==> src/rtl/peak_finder_fsm_pkg.sv <==
// Shared defaults and state encoding for the histogram peak finder.
// Default widths track the histogram builder's bin, pixel and count widths.
package peak_finder_fsm_pkg;

    // Bin index width; each pixel histogram holds 2**PF_BIN_W bins.
    localparam int unsigned PF_BIN_W   = 8;
    // Pixel histograms stored in one RAM.
    localparam int unsigned PF_PIXELS  = 4;
    // Pixel index width, clog2(PF_PIXELS).
    localparam int unsigned PF_PIX_W   = 2;
    // Bin count width.
    localparam int unsigned PF_COUNT_W = 8;
    // RAM address = {pixel, bin}.
    localparam int unsigned PF_ADDR_W  = PF_PIX_W + PF_BIN_W;

    typedef enum logic [2:0] {
        IDLE = 3'd0,
        SCAN = 3'd1,
        LAST = 3'd2,
        OUT  = 3'd3,
        DONE = 3'd4
    } pfState_t;

endpackage

==> src/rtl/peak_finder_fsm_max_tracker.sv <==
// Peak max tracker: running maximum and its bin index.
// loadFirst takes the sample unconditionally (first bin of a histogram);
// update takes it only when strictly greater, so ties keep the earliest bin.
// Written standalone so a second-peak search can reuse it.
module peak_finder_fsm_max_tracker
    import peak_finder_fsm_pkg::*;
#(
    parameter int unsigned BIN_W   = PF_BIN_W,
    parameter int unsigned COUNT_W = PF_COUNT_W
) (
    input  logic               clk,
    input  logic               res,
    input  logic               loadFirst,
    input  logic               update,
    input  logic [BIN_W-1:0]   binIn,
    input  logic [COUNT_W-1:0] countIn,
    output logic [BIN_W-1:0]   maxBin,
    output logic [COUNT_W-1:0] maxCount
);

    // Max/argmax registers: unconditional load on the first bin, strict-greater update after.
    always_ff @(posedge clk) begin
        if (!res) begin
            maxBin   <= '0;
            maxCount <= '0;
        end else if (loadFirst) begin
            maxBin   <= binIn;
            maxCount <= countIn;
        end else if (update && (countIn > maxCount)) begin
            maxBin   <= binIn;
            maxCount <= countIn;
        end
    end

endmodule

==> src/rtl/peak_finder_fsm.sv <==
// Histogram peak finder.
// After the builder signals build-done, reads every bin of every pixel
// histogram through RAM port b, finds the highest-count bin per pixel and
// hands {pixel, bin, count} to the readout stage over valid/ready.
// Optional build macro PEAK_CLEAR_EN adds a write port (waddr/wEnable/wdata)
// that zeroes each bin one cycle after it is read, so the RAM is clean for
// the next acquisition frame.
//
// state | meaning
// ------+---------------------------------------------------------------
// IDLE  | waiting for his_done
// SCAN  | issuing one bin read per cycle for the current pixel
// LAST  | no read issued; last bin's data arrives and is compared
// OUT   | result presented, waiting for peak_ready
// DONE  | one-cycle scan_done pulse, then back to IDLE
module peak_finder_fsm
    import peak_finder_fsm_pkg::*;
#(
    parameter int unsigned BIN_W   = PF_BIN_W,
    parameter int unsigned PIXELS  = PF_PIXELS,
    parameter int unsigned PIX_W   = PF_PIX_W,
    parameter int unsigned COUNT_W = PF_COUNT_W,
    parameter int unsigned ADDR_W  = PF_ADDR_W
) (
    input  logic               clk,
    input  logic               res,
    input  logic               his_done,
    output logic [ADDR_W-1:0]  raddr,
    output logic               rd_en,
    input  logic [COUNT_W-1:0] rdata,
    output logic               peak_valid,
    input  logic               peak_ready,
    output logic [PIX_W-1:0]   peak_pixel,
    output logic [BIN_W-1:0]   peak_bin,
    output logic [COUNT_W-1:0] peak_count,
    output logic               busy,
    output logic               scan_done
`ifdef PEAK_CLEAR_EN
    ,
    output logic [ADDR_W-1:0]  waddr,
    output logic               wEnable,
    output logic [COUNT_W-1:0] wdata
`endif
);

    pfState_t           state;
    logic [PIX_W-1:0]   pixel;
    logic [BIN_W-1:0]   bin;
    // rdPend/pendBin describe the datum arriving on rdata this cycle.
    logic               rdPend;
    logic [BIN_W-1:0]   pendBin;
    logic               firstBin;

    // Pixel and bin live in separate registers, so the bin wraps without
    // ever carrying into the pixel field of the address.
    assign raddr      = {pixel, bin};
    assign peak_pixel = pixel;
    assign firstBin   = rdPend && (pendBin == '0);

    // Sequencer: state, read issue, result handshake and status flags.
    always_ff @(posedge clk) begin
        if (!res) begin
            state      <= IDLE;
            pixel      <= '0;
            bin        <= '0;
            rd_en      <= 1'b0;
            peak_valid <= 1'b0;
            busy       <= 1'b0;
            scan_done  <= 1'b0;
        end else begin
            case (state)
                IDLE: begin
                    scan_done <= 1'b0;
                    if (his_done) begin
                        state <= SCAN;
                        pixel <= '0;
                        bin   <= '0;
                        rd_en <= 1'b1;
                        busy  <= 1'b1;
                    end
                end
                SCAN: begin
                    if (&bin) begin
                        state <= LAST;
                        rd_en <= 1'b0;
                        bin   <= '0;
                    end else begin
                        rd_en <= 1'b1;
                        bin   <= bin + BIN_W'(1);
                    end
                end
                LAST: begin
                    state      <= OUT;
                    peak_valid <= 1'b1;
                end
                OUT: begin
                    if (peak_valid && peak_ready) begin
                        peak_valid <= 1'b0;
                        if (pixel == PIX_W'(PIXELS - 1)) begin
                            state     <= DONE;
                            busy      <= 1'b0;
                            scan_done <= 1'b1;
                        end else begin
                            state <= SCAN;
                            pixel <= pixel + PIX_W'(1);
                            bin   <= '0;
                            rd_en <= 1'b1;
                        end
                    end
                end
                DONE: begin
                    state     <= IDLE;
                    scan_done <= 1'b0;
                end
                default: begin
                    state      <= IDLE;
                    rd_en      <= 1'b0;
                    peak_valid <= 1'b0;
                    busy       <= 1'b0;
                    scan_done  <= 1'b0;
                end
            endcase
        end
    end

    // One-cycle read-latency pipeline tagging the datum that arrives next cycle.
    always_ff @(posedge clk) begin
        if (!res) begin
            rdPend  <= 1'b0;
            pendBin <= '0;
        end else begin
            rdPend  <= rd_en;
            pendBin <= bin;
        end
    end

    peak_finder_fsm_max_tracker #(
        .BIN_W   (BIN_W),
        .COUNT_W (COUNT_W)
    ) uTracker (
        .clk       (clk),
        .res       (res),
        .loadFirst (firstBin),
        .update    (rdPend),
        .binIn     (pendBin),
        .countIn   (rdata),
        .maxBin    (peak_bin),
        .maxCount  (peak_count)
    );

`ifdef PEAK_CLEAR_EN
    assign wdata = '0;

    // Clear-behind: write zero to each bin as its read data comes back.
    always_ff @(posedge clk) begin
        if (!res) begin
            waddr   <= '0;
            wEnable <= 1'b0;
        end else begin
            waddr   <= raddr;
            wEnable <= rd_en;
        end
    end
`endif

endmodule

==> config.mk <==
export PLATFORM = asap7
export DESIGN_NAME = peak_finder_fsm
export DESIGN_NICKNAME = d
export VERILOG_FILES = /design/src/rtl/peak_finder_fsm_pkg.sv /design/src/rtl/peak_finder_fsm_max_tracker.sv /design/src/rtl/peak_finder_fsm.sv
export SDC_FILE = /design/constraint.sdc
export NUM_CORES = 1
export LEC_CHECK = 0
export ABC_CLOCK_PERIOD_IN_PS = 808
export BUFFER_PORTS_ARGS = -buffer_cell BUFx2_ASAP7_75t_R
export CAP_MARGIN = 20
export CORE_MARGIN = 1.2
export CORE_UTILIZATION = 60
export CORNER = WC
export DETAILED_ROUTE_END_ITERATION = 6
export PLACE_DENSITY = 0.85
export SLEW_MARGIN = 0
export SYNTH_ARGS = -nofsm -noshare
export SYNTH_HDL_FRONTEND = slang
export SYNTH_SLANG_ARGS = --single-unit
==> constraint.sdc <==
# times in ps, capacitances in fF
create_clock -name clk -period 808 [get_ports clk]
set_input_delay 121.2 -clock clk [delete_from_list [all_inputs] [get_ports clk]]
set_output_delay 121.2 -clock clk [all_outputs]
set_load 10 [all_outputs]
==> results.json, run 1 <==
{
  "outcome": "completed",
  "period_needed_ps": 515,
  "async_flop_share": 0,
  "maxCapViolCount": 0,
  "cp-end-kind": "register",
  "start_kind": "register",
  "crit_fanout": 17,
  "pwr-share-comb": 0.289,
  "power.density_nw_per_um2": 2860,
  "finalCritPeriodShare": 0.638,
  "start_util": 0.635,
  "p_leak_nw": 518,
  "synth_nets": 299,
  "io_buffers": 43,
  "cts_max_path_buffers": 2,
  "first_pass_iters": 3,
  "final_area_um2": 38.6,
  "via_per_inst": 6.66,
  "io_pins": 44,
  "grt_first_pass_wirelength_um": 1010,
  "yosys_warnings": 1,
  "cts_sinks": 42,
  "worst_pin_slew_ps": 251,
  "syn_to_final_growth_pct": 10.2,
  "cts_tree": "built",
  "antenna_left": 0,
  "gp_congestion": 0.553,
  "seqPwrFrac": 0.498,
  "cts_setup_buffers": 0,
  "rsz0062_at_grt": "false",
  "avgSynthCellArea_um2": 0.122,
  "ys_ff_latch": 42,
  "rrSetupSlack_ps": 293,
  "seqCellArea_um2": 12.2,
  "clk_pin_slew_ps": 61,
  "yosys.cell_types.count": 33,
  "via_count": 2465,
  "first_iter_violations": 54,
  "max_freq_mhz": 1940,
  "grt_overflow": 0,
  "worst_hold_slack_ps": 91.4,
  "cts_resized": 0,
  "hpwl_um": 440,
  "htree_levels": 2,
  "layout.nets": 327,
  "ys_seq_area_frac": 0.350,
  "relSlewSlack": 0.215,
  "num-fill-cells": 329,
  "diodes": 0,
  "cp.arrival_ps": 598,
  "finalWirelength_um": 589,
  "die_h_um": 10.0,
  "coreArea_um2": 55.1,
  "hold_buffers": 0,
  "grt_pass1_vias": 2367,
  "gr-usage-all-layers": 0.0760,
  "ir_drop_v": 0.000671,
  "root_buffer": "BUFx2",
  "wl_m2_um": 231,
  "fin_util": 0.700,
  "numCtsBuffers": 5,
  "wl_per_cell_um": 1.59,
  "post_dp_cell_area_um2": 38.0,
  "die_area_um2": 101,
  "hold_viol": 0,
  "wl_m3_um": 288,
  "switchingPower_uw": 37.3,
  "min_path_type": "in2reg",
  "rows": 27,
  "multi_input_area_um2": 19.3,
  "required_ps": 891,
  "setup-tns-final_ps": 0,
  "setup_viol": 0,
  "intPower_uw": 72.4,
  "switching_share": 0.339,
  "m4_length_um": 44,
  "drv_slew": 0,
  "crit_type": "reg2reg",
  "clkLatencyLatePin_ps": 82,
  "synthCells": 287,
  "power_uw": 110,
  "die_w_um": 10.0,
  "drive_above_1_share": 0.446,
  "syn-cell-area_um2": 35.0,
  "fin_skew_ps": 8.73,
  "pwr-share-clk": 0.213,
  "dominantRegCellSynth": "DFFHQNx1",
  "grt_start_max_net_pins": 44,
  "drc": 0
}
## Yosys cell counts (2+ instances only)
| cell type | count | share of area |
|---|---|---|
| AO31x2 | 3 | 0.020 |
| OA211x2 | 23 | 0.077 |
| AND4x1 | 3 | 0.0087 |
| XNOR2x1 | 5 | 0.025 |
| OR4x1 | 5 | 0.015 |
| BUFx3 | 3 | 0.0075 |
| OA31x2 | 2 | 0.012 |
| NOR2x1 | 13 | 0.032 |
| OR2x2 | 4 | 0.010 |
| NAND2x1 | 10 | 0.025 |
| OR3x1 | 11 | 0.027 |
| DFFHQNx1 | 42 | 0.35 |
| BUFx2 | 17 | 0.035 |
| OA22x2 | 2 | 0.0083 |
| OR5x1 | 2 | 0.0067 |
| AO21x1 | 26 | 0.065 |
| XOR2x2 | 3 | 0.014 |
| AND5x1 | 2 | 0.0067 |
| OA21x2 | 10 | 0.029 |
| AND3x1 | 3 | 0.0075 |
| AND2x2 | 40 | 0.10 |
| INVx1 | 40 | 0.050 |
| AOI21x1 | 7 | 0.023 |
| XNOR2x2 | 2 | 0.0092 |
## sequential cells by signal, summed over array words and instances (netlist names)
signal and flops:
peak_pixel 2, uTracker.maxCount 8, rd_en 1, scan_done 1
uTracker.maxBin 8, state 3, rdPend 1, pendBin 8
bin 8, busy 1, peak_valid 1
## stage by stage
stage | std cells | setup slack [ps]
after floorplan | 287 | 360
after global routing | 370 | 268
final | 370 | 293
after global placement | 362 | 262
after detailed placement | 362 | 261
after CTS | 370 | 296
## final timing paths
check | endpoint | startpoint | depth (start not counted)
worst max-delay path | uTracker.maxCount[1] | uTracker.maxCount[7] | 5
worst min register to register | rdPend | rd_en | 2
worst max register to register | uTracker.maxCount[1] | uTracker.maxCount[7] | 5
worst min-delay path | state[0] | his_done | 2
## cell type report
type	instances	area share
flip-flops and latches	42	0.317
clock inverters	2	0.00378
inverters	40	0.0453
repair buffers	43	0.0812
multi-input cells	183	0.499
clock buffers	6	0.0125
well taps	54	0.0408
## kinds of logic (layout without fill, tap and decap cells)
kind of cell / after synthesis / after routing / share of synthesized area
buffers and inverters: 62 / 91 / 0.100
adder cells (fa/ha/maj): 1 / 1 / 0.00375
AO/OA/AOI/OAI: 79 / 79 / 0.259
AND/OR/NAND/NOR: 93 / 93 / 0.239
XOR/XNOR: 10 / 10 / 0.0479
flip-flops: 42 / 42 / 0.350
## power groups by stage
| stage | logic (mW) | clock network [mW] | registers, mW |
|---|---|---|---|
| after floorplan | 0.0300 | 0 | 0.0559 |
| after global placement | 0.0317 | 0 | 0.0570 |
| after detailed placement | 0.0318 | 0 | 0.0570 |
| after CTS | 0.0319 | 0.0238 | 0.0549 |
| after global routing | 0.0333 | 0.0252 | 0.0552 |
| final | 0.0319 | 0.0235 | 0.0549 |
## layout by cell type (no fill, tap or decap), types with 10 or more instances in the layout
cell type,count
AND2x2,40
AO21x1,26
BUFx2,48
DFFHQNx1,42
INVx1,40
NAND2x1,10
NOR2x1,13
OA211x2,23
OA21x2,10
OR3x1,11
## critical path, stage by stage (launching register included)
cell	delay, ps
DFFHQNx1	119
XNOR2x1	46
OR4x1	69
AOI221x1	117
OAI21x1	104
AO21x1	58
## layer usage
layer / GRT usage / vias to the layer above / share of wire
M7: 0 / - / 0
M6: 0 / 0 / 0
M5: 0.0274 / 0 / 0.041
M4: 0.0244 / 30 / 0.075
M3: 0.152 / 125 / 0.49
M2: 0.166 / 1302 / 0.39
M1: - / 1008 / -
(Power assumes the default switching activity.)
==> run 2: changes to the inputs <==
Settings changed: ABC_CLOCK_PERIOD_IN_PS 808 to 530, CORE_UTILIZATION 60 to 57, PLACE_DENSITY 0.85 to 0.82.
Clock period 808 ps to 530 ps, I/O delays scaled along.
==> results.json, run 2 (synthesis results as in run 1) <==
{
  "outcome": "completed",
  "wl_m2_um": 236,
  "io_buffers": 43,
  "rsz0062_at_grt": "false",
  "die_area_um2": 105,
  "hpwl_um": 454,
  "setup_viol": 0,
  "cp.arrival_ps": 516,
  "first_iter_violations": 56,
  "start_util": 0.596,
  "relSlewSlack": 0.230,
  "crit_path_top_delay_cell": "DFFHQNx1",
  "layout.nets": 333,
  "ir_drop_v": 0.00116,
  "first_pass_iters": 3,
  "cts_max_path_buffers": 2,
  "critical_path.max_stage_delay_ps": 118,
  "htree_levels": 2,
  "period_needed_ps": 455,
  "max_freq_mhz": 2200,
  "via_count": 2467,
  "coreArea_um2": 58.8,
  "worstPathCellList": "XNOR2x1 -> OR4x1 -> AOI221x1 -> BUFx2 -> OA211x2 -> AO21x1",
  "grt_first_pass_wirelength_um": 992,
  "worst_pin_slew_ps": 246,
  "gr-usage-all-layers": 0.0731,
  "final_cell_mix": "BUFx2, DFFHQNx1, INVx1, AND2x2, AO21x1",
  "p_leak_nw": 529,
  "drv_slew": 0,
  "drive_above_1_share": 0.457,
  "wl_per_cell_um": 1.62,
  "drc": 0,
  "maxCapViolCount": 0,
  "fin_skew_ps": 7.69,
  "cts_tree": "built",
  "gp_congestion": 0.583,
  "io_pins": 44,
  "antenna_left": 0,
  "post_dp_cell_area_um2": 38.5,
  "required_ps": 591,
  "hold_viol": 0,
  "cp.buffers_inverters": 1,
  "power.density_nw_per_um2": 4440,
  "m4_length_um": 55,
  "diodes": 0,
  "die_w_um": 10.2,
  "syn_to_final_growth_pct": 11.9,
  "finalWirelength_um": 611,
  "rows": 28,
  "cts_sinks": 42,
  "num-fill-cells": 337,
  "via_per_inst": 6.53,
  "min_path_type": "in2reg",
  "hold_buffers": 0,
  "crit_type": "reg2reg",
  "grt_start_max_net_pins": 43,
  "clk_pin_slew_ps": 62,
  "start_kind": "register",
  "finalCritPeriodShare": 0.858,
  "crit_fanout": 11,
  "numCtsBuffers": 5,
  "root_buffer": "BUFx2",
  "cts_setup_buffers": 0,
  "crit_family": "compound AO/OA/AOI/OAI gates",
  "final_area_um2": 39.2,
  "setup-tns-final_ps": 0,
  "cts_resized": 0,
  "die_h_um": 10.2,
  "power_uw": 174,
  "clkLatencyLatePin_ps": 81,
  "wl_m3_um": 294,
  "layout_commonest_cell": "BUFx2",
  "cp-end-kind": "register",
  "grt_pass1_vias": 2270,
  "grt_overflow": 0
}
## run 2: final cells by class
type                       count  area, um^2  share of cell area
clock buffer                   7       0.642              0.0164
clock inverter                 1       0.102             0.00260
inverter                      40        1.75              0.0446
multi-input combinational    183        19.3               0.491
sequential                    42        12.2               0.312
tap                           56        1.63              0.0417
timing repair buffer          49        3.57              0.0911
## run 2: power breakdown
part / total (mW) / leakage [nW] / switching (mW) / internal, mW
Clock: 0.0409 / 11.7 / 0.0246 / 0.0163
Combinational: 0.0505 / 409 / 0.0298 / 0.0203
Sequential: 0.0827 / 108 / 0.00341 / 0.0791
Total: 0.174 / 529 / 0.0578 / 0.116
## run 2: metrics by stage
stage	cells	util	hold slack, ps	setup slack, ps
after floorplan	287	-	96.0	82.1
after global placement	370	0.654	99.4	85.0
after detailed placement	370	0.654	100	82.9
after CTS	378	0.667	44.8	74.8
after global routing	378	0.667	41.0	55.9
final	378	0.667	47.0	75.3
## run 2: path summary, 6_finish.rpt
| path | start | to | slack (ps) | cells after the start |
|---|---|---|---|---|
| max | uTracker.maxCount[7] | uTracker.maxCount[4] | 75 | 6 |
| min | his_done | state[0] | 47 | 2 |
| max reg2reg | uTracker.maxCount[7] | uTracker.maxCount[4] | 75 | 6 |
| min reg2reg | rd_en | rdPend | 94 | 2 |
## run 2: routing by layer
metal	global-route usage	vias to the layer above	share of wire
M6	0	0	0
M7	0	-	0
M4	0.0283	28	0.090
M3	0.145	105	0.48
M5	0.0240	0	0.041
M2	0.159	1318	0.39
M1	-	1016	-
## run 2: worst register-to-register path: cells and delay by family (launching register included)
family	cells	stage delay, ps
AO/OA/AOI/OAI	3	136
flip-flops	1	118
buffers and inverters	1	69
XOR/XNOR	1	45
AND/OR/NAND/NOR	1	67
